`src/rtl/sar_adc_seq.sv`:
```
// SAR ADC conversion sequencer: a periodic tick starts a conversion, the
// code is captured on the rising edge of eoc, 2^AVG_LOG2 codes are
// averaged, and the result is offered on a valid/ready port.
module sar_adc_seq #(
  parameter int DIV_W    = 16,
  parameter int AVG_LOG2 = 2,
  parameter int TIMEOUT  = 255
) (
  input  logic             clk,
  input  logic             rst,
  input  logic             en,
  input  logic [DIV_W-1:0] period,
  output logic             adc_start,
  input  logic             adc_eoc,
  input  logic [7:0]       adc_dout,
  output logic [7:0]       sample,
  output logic             sample_valid,
  input  logic             sample_ready,
  output logic             busy,
  output logic             overrun,
  output logic             timeout_err,
  input  logic             clr_err
);

  localparam int ACC_W = 8 + AVG_LOG2;
  localparam int CNT_W = AVG_LOG2 + 1;
  localparam int TO_W  = $clog2(TIMEOUT + 1);
  localparam logic [CNT_W-1:0] GROUP   = CNT_W'(1 << AVG_LOG2);
  // The counter is 0 in the first CONV cycle, so TIMEOUT-1 marks the
  // TIMEOUT-th CONV cycle, the last one in which an edge is still accepted.
  localparam logic [TO_W-1:0]  TO_LAST = TO_W'(TIMEOUT - 1);

  typedef enum logic [1:0] {IDLE, WAIT, START, CONV} state_t;

  state_t           state;
  logic [DIV_W-1:0] div_cnt;
  logic             tick;
  logic             eoc_q;
  logic             eoc_edge;
  logic [TO_W-1:0]  to_cnt;
  logic [ACC_W-1:0] acc;
  logic [ACC_W-1:0] acc_next;
  logic [CNT_W-1:0] n_cnt;
  logic [CNT_W-1:0] n_next;
  logic             capture;
  logic             group_done;
  logic             timeout_hit;
  logic [7:0]       result;

  assign tick        = en & (div_cnt == '0);
  assign eoc_edge    = adc_eoc & ~eoc_q;
  assign capture     = en & (state == CONV) & eoc_edge;
  assign timeout_hit = en & (state == CONV) & ~eoc_edge & (to_cnt == TO_LAST);
  assign acc_next    = acc + ACC_W'(adc_dout);
  assign n_next      = n_cnt + CNT_W'(1);
  assign group_done  = capture & (n_next == GROUP);
  assign result      = 8'(acc_next >> AVG_LOG2);

  // Sample-period down-counter; held at 0 while disabled so enabling ticks at once.
  always_ff @(posedge clk) begin
    if (rst || !en)
      div_cnt <= '0;
    else if (tick)
      div_cnt <= (period == '0) ? '0 : period - DIV_W'(1);
    else
      div_cnt <= div_cnt - DIV_W'(1);
  end

  // Delayed eoc for rising-edge detection.
  always_ff @(posedge clk) begin
    if (rst) eoc_q <= 1'b0;
    else     eoc_q <= adc_eoc;
  end

  // Sequencer FSM with registered start/busy, timeout counter and accumulator.
  always_ff @(posedge clk) begin
    if (rst) begin
      state     <= IDLE;
      adc_start <= 1'b0;
      busy      <= 1'b0;
      to_cnt    <= '0;
      acc       <= '0;
      n_cnt     <= '0;
    end else if (!en) begin
      state     <= IDLE;
      adc_start <= 1'b0;
      busy      <= 1'b0;
      acc       <= '0;
      n_cnt     <= '0;
    end else begin
      adc_start <= 1'b0;
      busy      <= 1'b0;
      case (state)
        IDLE: state <= WAIT;
        WAIT: begin
          if (tick) begin
            state     <= START;
            adc_start <= 1'b1;
            busy      <= 1'b1;
          end
        end
        START: begin
          to_cnt <= '0;
          state  <= CONV;
          busy   <= 1'b1;
        end
        CONV: begin
          if (eoc_edge) begin
            state <= WAIT;
            if (n_next == GROUP) begin
              acc   <= '0;
              n_cnt <= '0;
            end else begin
              acc   <= acc_next;
              n_cnt <= n_next;
            end
          end else if (to_cnt == TO_LAST) begin
            state <= WAIT;
          end else begin
            to_cnt <= to_cnt + TO_W'(1);
            busy   <= 1'b1;
          end
        end
        default: state <= IDLE;
      endcase
    end
  end

  // Result register, valid/ready handshake and sticky error flags.
  always_ff @(posedge clk) begin
    if (rst) begin
      sample       <= 8'd0;
      sample_valid <= 1'b0;
      overrun      <= 1'b0;
      timeout_err  <= 1'b0;
    end else begin
      if (group_done) begin
        sample       <= result;
        sample_valid <= 1'b1;
      end else if (sample_valid && sample_ready) begin
        sample_valid <= 1'b0;
      end
      overrun     <= (group_done & sample_valid & ~sample_ready) | (overrun & ~clr_err);
      timeout_err <= timeout_hit | (timeout_err & ~clr_err);
    end
  end

endmodule

```
`config.mk`:
```
export PLATFORM = asap7
export DESIGN_NAME = sar_adc_seq
export DESIGN_NICKNAME = d
export VERILOG_FILES = /design/src/rtl/sar_adc_seq.sv
export SDC_FILE = /design/constraint.sdc
export NUM_CORES = 1
export LEC_CHECK = 0
export BUFFER_PORTS_ARGS = -buffer_cell BUFx2_ASAP7_75t_R
export CAP_MARGIN = 40
export CORE_MARGIN = 3
export CORE_UTILIZATION = 40
export CORNER = TC
export DETAILED_ROUTE_END_ITERATION = 10
export GPL_TIMING_DRIVEN = 0
export HOLD_SLACK_MARGIN = 8.0
export PLACE_DENSITY = 0.64
export SLEW_MARGIN = 40
export SYNTH_ARGS = -nofsm -noshare
export SYNTH_HDL_FRONTEND = slang
export SYNTH_SLANG_ARGS = --single-unit
```
`constraint.sdc`:
```
# times in ps, capacitances in fF
create_clock -name clk -period 580 [get_ports clk]
set_input_delay 29 -clock clk [delete_from_list [all_inputs] [get_ports clk]]
set_output_delay 29 -clock clk [all_outputs]
set_load 3 [all_outputs]
```
# Word-level counts from Yosys, hierarchy flattened
# Index checks and enable logic that the tools add are counted.
[totals]
regBits = 53
elab_cells = 75
in_bits = 30
output_inout_bits = 13
[classes]
reduce_logical = 13
muxes = 17
eq_ne = 9
bitwise = 19
addsub = 5
[ops]
columns = ["op", "count"]
rows = [
  ["$logic_not 16->1", 2],
  ["$mux 16", 2],
  ["$sub 16x1->16 const B", 2],
  ["$mux 8", 2],
  ["$pmux 8 s2", 1],
  ["$and 1x1->1", 11],
  ["$add 10x8->10", 1],
  ["$mux 10", 1],
  ["$add 8x1->8 const B", 1],
  ["$eq 8x8->1 const B", 1],
  ["$pmux 2 s4", 1],
  ["$mux 2", 3],
  ["$ne 2x2->1 const B", 3],
  ["$not 1->1", 6],
  ["$mux 1", 5],
  ["$eq 2x2->1 const B", 2],
  ["$reduce_and 2->1", 2],
  ["$reduce_and 4->1", 1],
  ["$reduce_bool 2->1", 2],
  ["$add 3x1->3 const B", 1],
  ["$eq 3x3->1 const B", 1],
  ["$mux 3", 1],
  ["$ne 3x2->1 const B", 1],
  ["$pmux 1 s3", 1],
  ["other kinds (8)", 9],
]

# Depth between registers and ports, before layout
# Gate-level depths: netlist of run 1.
[depth]
ltp_word = 7
depth_mapped = 10
ltp_nobuf = 10

# Worst setup path after synthesis of run 1
# No wires, ideal clock.
[synth_timing]
path_kind = "reg2reg"
startpoint = "register acc[1]"
endpoint = "register sample[6]"
synth_period_minus_slack_ps = 337.2
required_time_ps = 573.2
setup_ps = 6.8
stages_incl_launch_ff = 10
path_buffers = 0
arrival_time_ps = 330.5
setup_slack_ps = 242.8
path_cell_list = "DFFHQNx1 -> INVx1 -> FAx1 -> INVx1 -> MAJx2 -> AO221x1 -> OA211x2 -> OR2x2 -> OR3x1 -> OA211x2"
[synth_via]
elab_chain_len = 1
[synth_lines]
columns = ["item", "line_no", "rtl"]
rows = [
  ["start: declaration", "41", "logic [ACC_W-1:0] acc;"],
  ["start signal: assignment", "114", "acc <= acc_next;"],
  ["$add 10x8->10", "54", "assign acc_next = acc + ACC_W'(adc_dout);"],
  ["end signal: assignment", "138", "sample <= result;"],
  ["end: declaration", "16", "output logic [7:0] sample,"],
]
# No other way between the ends.
# A chain may end at the register's enable or synchronous reset.

# Final worst setup path of run 1
[layout_timing]
startpoint = "register div_cnt[0]"
endpoint = "register div_cnt[10]"
[layout_via]
elab_chain_len = 3
word_cells_on_any_way = 4
classes_between = "add/sub (1); mux (1); bitwise (1); reduce/logical (1)"
[layout_lines]
columns = ["item", "line_no", "rtl"]
rows = [
  ["start: declaration", "36", "logic [DIV_W-1:0] div_cnt;"],
  ["start signal: assignment", "64", "div_cnt <= (period == '0) ? '0 : period - DIV_W'(1);"],
  ["start signal: assignment", "66", "div_cnt <= div_cnt - DIV_W'(1);"],
  ["parallel branches: the longest is 2 deep, another holds $sub 16x1->16", "-", ""],
  ["$mux 16 (*)", "63", "else if (tick)"],
]
# Mark *: on every way between the ends.

==> metrics.yaml, run 1 <==
cts_buffers: 5
path_cells: "AND5x1, AND4x1, AND5x1, NAND2x1, BUFx2, AO22x2, AND2x4"
crit_top_cell: "AND5x1"
synth_top_area_share_pct: 33.07
end_kind: "flip-flop"
hp-class: "in -> reg"
synth_fp_nets: 403
worst_path_max_delay_cell: "DFFHQNx1"
total_power_w: 0.0003140
antenna_cells: 0
cts_tree: "done"
post-dp-hpwl_um: 697.5
ys_top_cells_by_area: "DFFHQNx1 33%, XNOR2x2 8.6%, OR3x1 4.9%"
vdd_drop_max_mv: 1.881
p_leak_nw: 48.34
fmax_ghz: 2.739
post-cts-setup-buffer-count: 0
clk_latency_ps: 58
first_pass_iters: 4
vias: 3214
dieHeight_um: 16.81
dieArea_um2: 282.5
drive_gt1_share_pct: 41.55
final-setup-viol-count: 0
final_area_um2: 53.13
clockRootBuffer: "BUFx4"
grt_pass1_wl_mm: 1.415
ys_types: 33
status: "completed"
cp-start-kind: "flip-flop"
grt_pass1_vias: 3089
io_buffers: 40
yosys_warnings: 1
h-tree-depth: 2
crit_buf_inv: 1
min_period_ps: 365.1
grt_max_degree: 15
yosys_register_bits: 53
hold_viol: 0
cap_viol_max_count: 0
syn_area_per_cell_um2: 0.1256
critPathRequiredTime_ps: 636
io_pins: 43
clkSinkCount: 53
totalWireLength_um: 862
fin_setup_tns_ps: 0
final_common_cell: "BUFx2"
routedWlPerCell_um: 1.710
final_cells: 504
maxSlewHeadroom_pct: 72.40
critPathTopFamily: "simple AND/OR/NAND/NOR gates"
seq_area_frac_synth_pct: 33.07
netlist_area_um2: 46.73
num-nets-final: 457
rows: 39
area_growth_pct: 13.70
synthCells: 372
place_inst: 490
finalMaxSlewViolations: 0
cp_slowest_stage_delay_ps: 72
via_per_inst: 6.377
drc: 0
core_um2: 113.2
cp.arrival_ps: 421
die_w_um: 16.81
placed_area_um2: 51.92
synth_top_area_cell: "DFFHQNx1"
gp_congestion: 0.5192
gr-total-overflow: 0
worst_pin_slew_ps: 88.33
final_cell_mix: "59 x BUFx2, 53 x DFFHQNx1, 46 x INVx1"
fin_skew_ps: 3.900
crit_type: "reg -> reg"
rsz0062_at_grt: "false"
start_util_pct: 41.30
path_clk_slew_ps: 27
max-clock-path-buffers: 2
synth_flop_cell: "DFFHQNx1"
utilization_pct: 46.95
drt.antenna.violating_nets: 0
drtIter0Drc: 72
synthArstFlopShare_pct: 0
grt_use_total_pct: 3.720
critPathMaxFanout: 10
p_per_area_mw_per_mm2: 5910
fin_crit_sh_pct: 62.95
-- cells in the mapped netlist, types with 5 or more instances --
library cell / n
AND3x1: 24
AND2x4: 5
AND2x2: 23
OA21x2: 19
OR2x2: 12
INVx1: 46
XNOR2x2: 25
OR4x1: 8
NOR2x1: 13
AOI21x1: 12
OA211x2: 11
AO22x1: 6
MAJx2: 6
DFFHQNx1: 53
OAI21x1: 5
AO21x1: 11
AND5x1: 7
OR3x1: 26
BUFx2: 11
NAND2x1: 21
-- final timing paths --
path	slack, ps	to	start	cells after the start
worst min-delay path	12	overrun	clr_err	4
worst max register to register	215	div_cnt[10]	div_cnt[0]	7
worst max-delay path	215	div_cnt[10]	div_cnt[0]	7
worst min register to register	65	n_cnt[2]	n_cnt[2]	2
-- sequential cells by signal (all words and copies together) (netlist names) --
name          count
timeout_err       1
to_cnt            8
sample_valid      1
adc_start         1
overrun           1
div_cnt          16
acc              10
state             2
eoc_q             1
n_cnt             3
sample            8
busy              1
-- per-layer routing --
| layer | GRT usage, % | vias to the layer above | routed length [um] | part of all wire, % |
|---|---|---|---|---|
| M1 | - | 1386 | - | - |
| M2 | 8.447 | 1678 | 359 | 42 |
| M3 | 6.712 | 126 | 388 | 45 |
| M4 | 1.808 | 24 | 83 | 9.6 |
| M5 | 1.219 | 0 | 31 | 3.6 |
| M6 | 0 | 0 | 0 | 0 |
| M7 | 0 | - | 0 | 0 |
-- timing repair --
| item | CTS | global route |
|---|---|---|
| endpoints found under the hold margin | 4 | 0 |
| gates resized for setup | 0 | 0 |
| hold buffers | 7 | 0 |
| setup endpoints to repair | 0 | 0 |
-- through the flow --
stage                     hold WS, ps  worst slack (ps)
final                           12.20             214.9
after global routing            10.99             202.9
after CTS                       11.40             212.9
after detailed placement        55.03             217.4
after global placement          55.12             218.1
after floorplan                 36.04             242.8
-- worst register-to-register path, delay by kind of cell, from the launching register on --
family                 cells  stage delay [ps]
and+or+nand+nor            5              222
DFF                        1               72
buffers and inverters      1               37
AOI/OAI and AO/OA          1               33
-- area by class of cell --
class / instances / area, um^2
Multi-Input combinational cell: 261 / 28.31
Timing Repair Buffer: 47 / 3.426
Inverter: 46 / 2.012
Buffer: 12 / 0.9477
Sequential cell: 53 / 15.45
Tap cell: 78 / 2.274
Clock buffer: 7 / 0.6998
Fill cell: 597 / 60.03
-- where the power goes --
part	internal, W	switching [W]	total, W
logic	0.0000764	0.0000524	0.000129
clock network	0.0000206	0.0000312	0.0000518
registers	0.000123	0.00000993	0.000133
total	0.000220	0.0000935	0.000314
-- kinds of logic (layout without fill, tap and decap cells) --
logic type | after synthesis | count (layout) | share of synthesized area (%)
AOI/OAI and AO/OA | 77 | 77 | 19.13
xor gates and xnor gates | 29 | 29 | 9.953
adders and majority gates | 7 | 7 | 2.122
buffers and inverters | 58 | 112 | 6.334
DFF | 53 | 53 | 33.07
and+or+nand+nor | 148 | 148 | 29.39
No activity file was read; power rests on OpenSTA's default activity.
==> inputs of run 2 (changes only) <==
Settings changed: PLACE_DENSITY 0.64 to 0.66.
Clock period 580 ps to 310 ps, I/O delays scaled along.
==> run 2 against run 1 <==
Maximum frequency increased by 6.3%. Clock skew increased by 0.72 ps. Critical endpoint is now sample[6]. Power grew 110%. Largest power group is now combinational logic. Core utilization rose by 3.1 points. Clock power rose by 120%. Setup slack got worse by 250 ps. The flow now finishes with violations (setup timing). Die area is the same. Critical path depth up 3. Hold slack lost 3.2 ps. Combinational power up 120%. Via count up 5.1%.
==> metrics.yaml, run 2 (same netlist as run 1, synthesis figures left out) <==
status: "finished, violations left"
violations: "setup timing"
rsz0062_at_grt: "true"
drtIter0Drc: 134  # +86%
cp-start-kind: "flip-flop"
cts_tree: "done"
routed-wl-m3_um: 411  # +5.9%
seqPwrFrac_pct: 38.6  # -3.9 points
fin_setup_tns_ps: -134.0  # -134.0 ps
clkSinkCount: 53  # unchanged
critPathTopFamily: "compound AO/OA/AOI/OAI gates"
post-dp-hpwl_um: 704.7  # +1.0%
grt_use_total_pct: 3.878  # +0.16 points
fin_ws_ps: -33.33  # -248.2 ps
maxSlewHeadroom_pct: 71.99  # -0.41 points
reg2reg_slack_ps: -33  # -248 ps
antenna_cells: 0  # unchanged
vias: 3378  # +5.1%
hp-class: "in -> reg"
p_leak_nw: 53.13  # +9.9%
crit_buf_inv: 2  # +1
first_pass_iters: 4  # unchanged
m4_wirelength_um: 95  # +14%
totalWireLength_um: 912  # +5.8%
gp_congestion: 0.5067  # -2.4%
pwr-share-comb_pct: 43.6  # +2.6 points
min_period_ps: 343.3  # -21.79 ps
clk_latency_ps: 60  # +2 ps
start_util_pct: 41.30  # unchanged
io_pins: 43  # unchanged
p_clk_share_pct: 17.8  # +1.3 points
dieHeight_um: 16.81  # unchanged
utilization_pct: 50.05  # +3.1 points
rows: 39  # unchanged
routedWlPerCell_um: 1.714  # +0.23%
critPathMaxFanout: 7  # -3
cap_viol_max_count: 0  # unchanged
drt-m2-wl_um: 377  # +5.0%
p_per_area_mw_per_mm2: 11410  # +93%
io_buffers: 40  # unchanged
critPathRequiredTime_ps: 366  # -270 ps
worst_path_max_delay_cell: "DFFHQNx1"
finalMaxSlewViolations: 0  # unchanged
cp_slowest_stage_delay_ps: 63  # -9 ps
drt.antenna.violating_nets: 0  # unchanged
fin_crit_sh_pct: 110.8  # +48 points
p_sw_w: 0.0001979  # +110%
final-setup-viol-count: 6  # +6
drive_gt1_share_pct: 46.92  # +5.4 points
drc: 0  # unchanged
die_w_um: 16.81  # unchanged
final_common_cell: "BUFx2"
dieArea_um2: 282.5  # unchanged
cp.arrival_ps: 399  # -22 ps
intPower_w: 0.0004483  # +100%
worst_pin_slew_ps: 89.63  # +1.297 ps
biggestRegsByFlops: "div_cnt x16, acc x10"
p_sw_share_pct: 30.62  # +0.83 points
gr-total-overflow: 0  # unchanged
cts_buffers: 5  # unchanged
total_power_w: 0.0006462  # +110%
num-nets-final: 484  # +5.9%
clockRootBuffer: "BUFx4"
crit_top_cell: "OA211x2"
via_per_inst: 6.350  # -0.43%
grt_max_degree: 18  # +3
max-clock-path-buffers: 2  # unchanged
path_clk_slew_ps: 31  # +4 ps
fin_skew_ps: 4.616  # +0.7163 ps
crit_type: "reg -> reg"
fmax_ghz: 2.913  # +6.3%
core_um2: 113.2  # unchanged
grt_pass1_wl_mm: 1.478  # +4.5%
h-tree-depth: 2  # unchanged
path_cells: "INVx2, AND2x4, FAx1, INVx1, MAJx2, AO221x1, OA211x2, OR2x6, OR3x1, OA211x2"
area_growth_pct: 21.19
end_kind: "flip-flop"
regMostFlops: "div_cnt"
final_cell_mix: "69 x BUFx2, 53 x DFFHQNx1, 44 x INVx1"
grt_pass1_vias: 3299  # +6.8%
hold_viol: 0  # unchanged
vdd_drop_max_mv: 4.046  # +120%
largest_reg_flops: 16  # unchanged
[run 2: worst paths after layout]
kind,start,endpoint,cells past startpoint
setup / recovery,acc[0],sample[6],10
hold / removal,period[14],div_cnt[14],3
setup reg to reg,acc[0],sample[6],10
hold reg to reg,n_cnt[2],n_cnt[2],2
[run 2: layer usage]
| layer | share of wire [%] | GRT usage, % | up-vias |
|---|---|---|---|
| M5 | 3.1 | 1.177 | 0 |
| M6 | 0 | 0 | 0 |
| M3 | 45 | 7.182 | 121 |
| M2 | 41 | 8.648 | 1796 |
| M7 | 0 | 0 | - |
| M1 | - | - | 1441 |
| M4 | 10 | 1.904 | 20 |
[run 2: repair_timing]
action | 4_1_cts | 5_1_grt
hold buffers | 18 | 0
endpoints found under the setup margin | 26 | 15
endpoints found under the hold margin | 10 | 0
pin swaps | 4 | 1
resized for setup | 2 | 1
gates cloned | 1 | 0
setup buffers | 12 | 3
[run 2: area by class of cell]
cell class	instances	area, um^2
plain buffers	12	0.9623
well taps	78	2.274
flip-flops and latches	53	15.45
fillers	595	56.53
clock buffers	6	0.7144
repair buffers	74	5.613
multi-input cells	261	29.17
clock inverters	2	0.3937
inverters	46	2.041
[run 2: power by group through the flow]
stage | combinational [W] | sequential [W] | clock, W
floorplan | 0.000222 | 0.000259 | 0
global route | 0.000294 | 0.000251 | 0.000121
detailed placement | 0.000249 | 0.000261 | 0
finish | 0.000281 | 0.000250 | 0.000115
CTS | 0.000279 | 0.000250 | 0.000116
global placement | 0.000247 | 0.000261 | 0
[run 2: worst reg2reg max path, delay by kind of cell, from the launching register on]
kind,cells,stage delay (ps)
and+or+nand+nor,3,79
DFF,1,63
AOI/OAI and AO/OA,3,107
adders and majority gates,2,59
buffers and inverters,2,30
[run 2: metrics by stage]
step	std cells	setup WS (ps)	hold WS, ps	instance area [um^2]
global placement	490	-30.37	41.59	52.74
global route	532	-44.57	9.930	56.63
CTS	529	-31.77	8.564	56.35
finish	532	-33.33	8.975	56.63
floorplan	372	-19.79	22.54	47.55
detailed placement	490	-34.97	41.80	52.74
==> inputs of run 3 (changes only) <==
Clock period 310 ps to 280 ps, I/O delays scaled along.
==> run 3 against run 2 <==
The flow still finishes with violations (setup timing). Setup slack got worse by 22 ps. Clock skew about the same. Clock-buffer cell count rose by 2. Via count up 2.2%. Core utilization grew 1.0 points. Combinational power is 23% higher. Global-route usage up 0.060 points. Hold slack improved by 0.091 ps. Sequential power up 11%. Final area up 2.1%. Critical path type unchanged.
==> metrics.yaml, run 3 (same netlist as run 1, synthesis figures left out) <==
grt_pass1_wl_mm: 1.478  # unchanged
h-tree-depth: 2  # unchanged
fin_ws_ps: -55.18  # -21.85 ps
whs_ps: 9.066  # +0.09060 ps
io_pins: 43  # unchanged
regMostFlops: "div_cnt"
critPathRequiredTime_ps: 336  # -30 ps
post-dp-hpwl_um: 710.8  # +0.87%
finalMaxSlewViolations: 0  # unchanged
first_pass_iters: 4  # unchanged
io_buffers: 40  # unchanged
fin_skew_ps: 4.609  # -0.007530 ps
core_um2: 113.2  # unchanged
grt_max_degree: 16  # -2
worst_path_max_delay_cell: "DFFHQNx1"
grt_pass1_vias: 3217  # -2.5%
fin_crit_sh_pct: 119.7  # +9.0 points
largest_reg_flops: 16  # unchanged
cts_buffers: 5  # unchanged
rsz0062_at_grt: "true"
num-nets-final: 495  # +2.3%
area_growth_pct: 23.71
die_w_um: 16.81  # unchanged
clockRootBuffer: "BUFx4"
drt.antenna.violating_nets: 0  # unchanged
max-clock-path-buffers: 2  # unchanged
crit_buf_inv: 2  # unchanged
cap_viol_max_count: 0  # unchanged
via_per_inst: 6.355  # about the same
status: "finished, violations left"
maxSlewHeadroom_pct: 71.68  # -0.31 points
pre_cts_slack_ps: -64.44  # -29.47 ps
crit_type: "reg -> reg"
gp_congestion: 0.5162  # +1.9%
clkSinkCount: 53  # unchanged
final_cell_mix: "67 x BUFx2, 53 x DFFHQNx1, 43 x INVx1"
drive_gt1_share_pct: 49.89  # +3.0 points
antenna_cells: 0  # unchanged
end_kind: "flip-flop"
routedWlPerCell_um: 1.726  # +0.66%
path_clk_slew_ps: 29  # -2 ps
rows: 39  # unchanged
critPathMaxFanout: 7  # unchanged
dieHeight_um: 16.81  # unchanged
crit_top_cell: "OA211x2"
cp_slowest_stage_delay_ps: 62  # about the same
totalWireLength_um: 937  # +2.7%
drtIter0Drc: 50  # -63%
cp.arrival_ps: 391  # -8 ps
p_per_area_mw_per_mm2: 13000  # +14%
p_leak_nw: 55.96  # +5.3%
cp-start-kind: "flip-flop"
violations: "setup timing"
final-setup-viol-count: 28  # +22
hp-class: "in -> reg"
fmax_ghz: 2.983  # +2.4%
clk_latency_ps: 60  # about the same
worst_pin_slew_ps: 90.62  # +0.9913 ps
min_period_ps: 335.2  # -8.146 ps
hold_viol: 0  # unchanged
vias: 3451  # +2.2%
gr-total-overflow: 0  # unchanged
critPathTopFamily: "compound AO/OA/AOI/OAI gates"
drc: 0  # unchanged
biggestRegsByFlops: "div_cnt x16, acc x10"
path_cells: "INVx2, AND2x4, FAx1, INVx1, MAJx2, AO221x1, OA211x2, OR2x6, OR3x1, OA211x2"
grt_use_total_pct: 3.938  # +0.060 points
cts_tree: "done"
final_common_cell: "BUFx2"
dieArea_um2: 282.5  # unchanged
start_util_pct: 41.30  # unchanged
vdd_drop_max_mv: 4.588  # +13%
run 3: changes by cell type in the layout (fill, tap and decap cells not counted), moves of 2 or more:
cell / change
AND3x1: -2
AND3x2: +2
AO22x1: -3
AO22x2: +3
BUFx2: -2
BUFx3: +9
BUFx4f: +2
BUFx6f: +4
OR3x1: -2
OR3x2: +2
run 3: final timing paths:
check | end | depth (start not counted) | start | slack, ps
setup / recovery | sample[6] | 10 | acc[0] | -55
hold / removal | eoc_q | 4 | adc_eoc | 9
setup reg to reg | sample[6] | 10 | acc[0] | -55
hold reg to reg | to_cnt[4] | 2 | to_cnt[4] | 65
run 3: power by group:
part           switching [W]  internal, W  leakage (nW)
clock              0.0000696    0.0000605          1.18
combinational       0.000130     0.000215          43.1
sequential         0.0000211     0.000255          11.7
total               0.000220     0.000531          56.0
run 3: area by class of cell:
type,count,area [um^2]
Inverter,46,2.056
Clock buffer,8,0.9477
Buffer,12,1.035
Timing Repair Buffer,85,6.765
Tap cell,78,2.274
Sequential cell,53,15.45
Multi-Input combinational cell,261,29.28
Fill cell,596,55.35
run 3: what timing repair did:
action                                  4_1_cts  5_1_grt
pin swaps                                    12        9
setup buffers                                19        6
endpoints found under the setup margin       31       32
hold buffers                                 15        3
resized for setup                             8        8
gates cloned                                  2        0
endpoints found under the hold margin         9        3
run 3: routing by layer:
metal	part of all wire, %	wire length (um)	up-vias	GRT usage [%]
M4	9.8	92	18	2.029
M5	3.6	34	0	1.177
M7	0	0	-	0
M2	40	378	1841	8.326
M6	0	0	0	0
M3	46	431	129	7.630
M1	-	-	1463	-
run 3: per-stage QoR:
stage          instances  setup TNS [ps]  utilization (%)  instance area (um^2)  total power, W
2_1_floorplan        372          -651.2                -                 47.68       0.0005380
3_3_place_gp         490           -1191            46.72                 52.87       0.0005679
3_5_place_dp         490           -1262            46.72                 52.87       0.0005707
4_1_cts              534          -603.1            50.33                 56.95       0.0007404
5_1_grt              543          -818.0            51.09                 57.81       0.0007745
6_report             543          -598.4            51.09                 57.81       0.0007516
run 3: worst register-to-register path, delay by kind of cell (launching register included):
family | cells | stage delay (ps)
compound gates | 3 | 106
fa+ha+maj | 2 | 57
buf+inv | 2 | 28
flops | 1 | 62
simple gates | 3 | 79
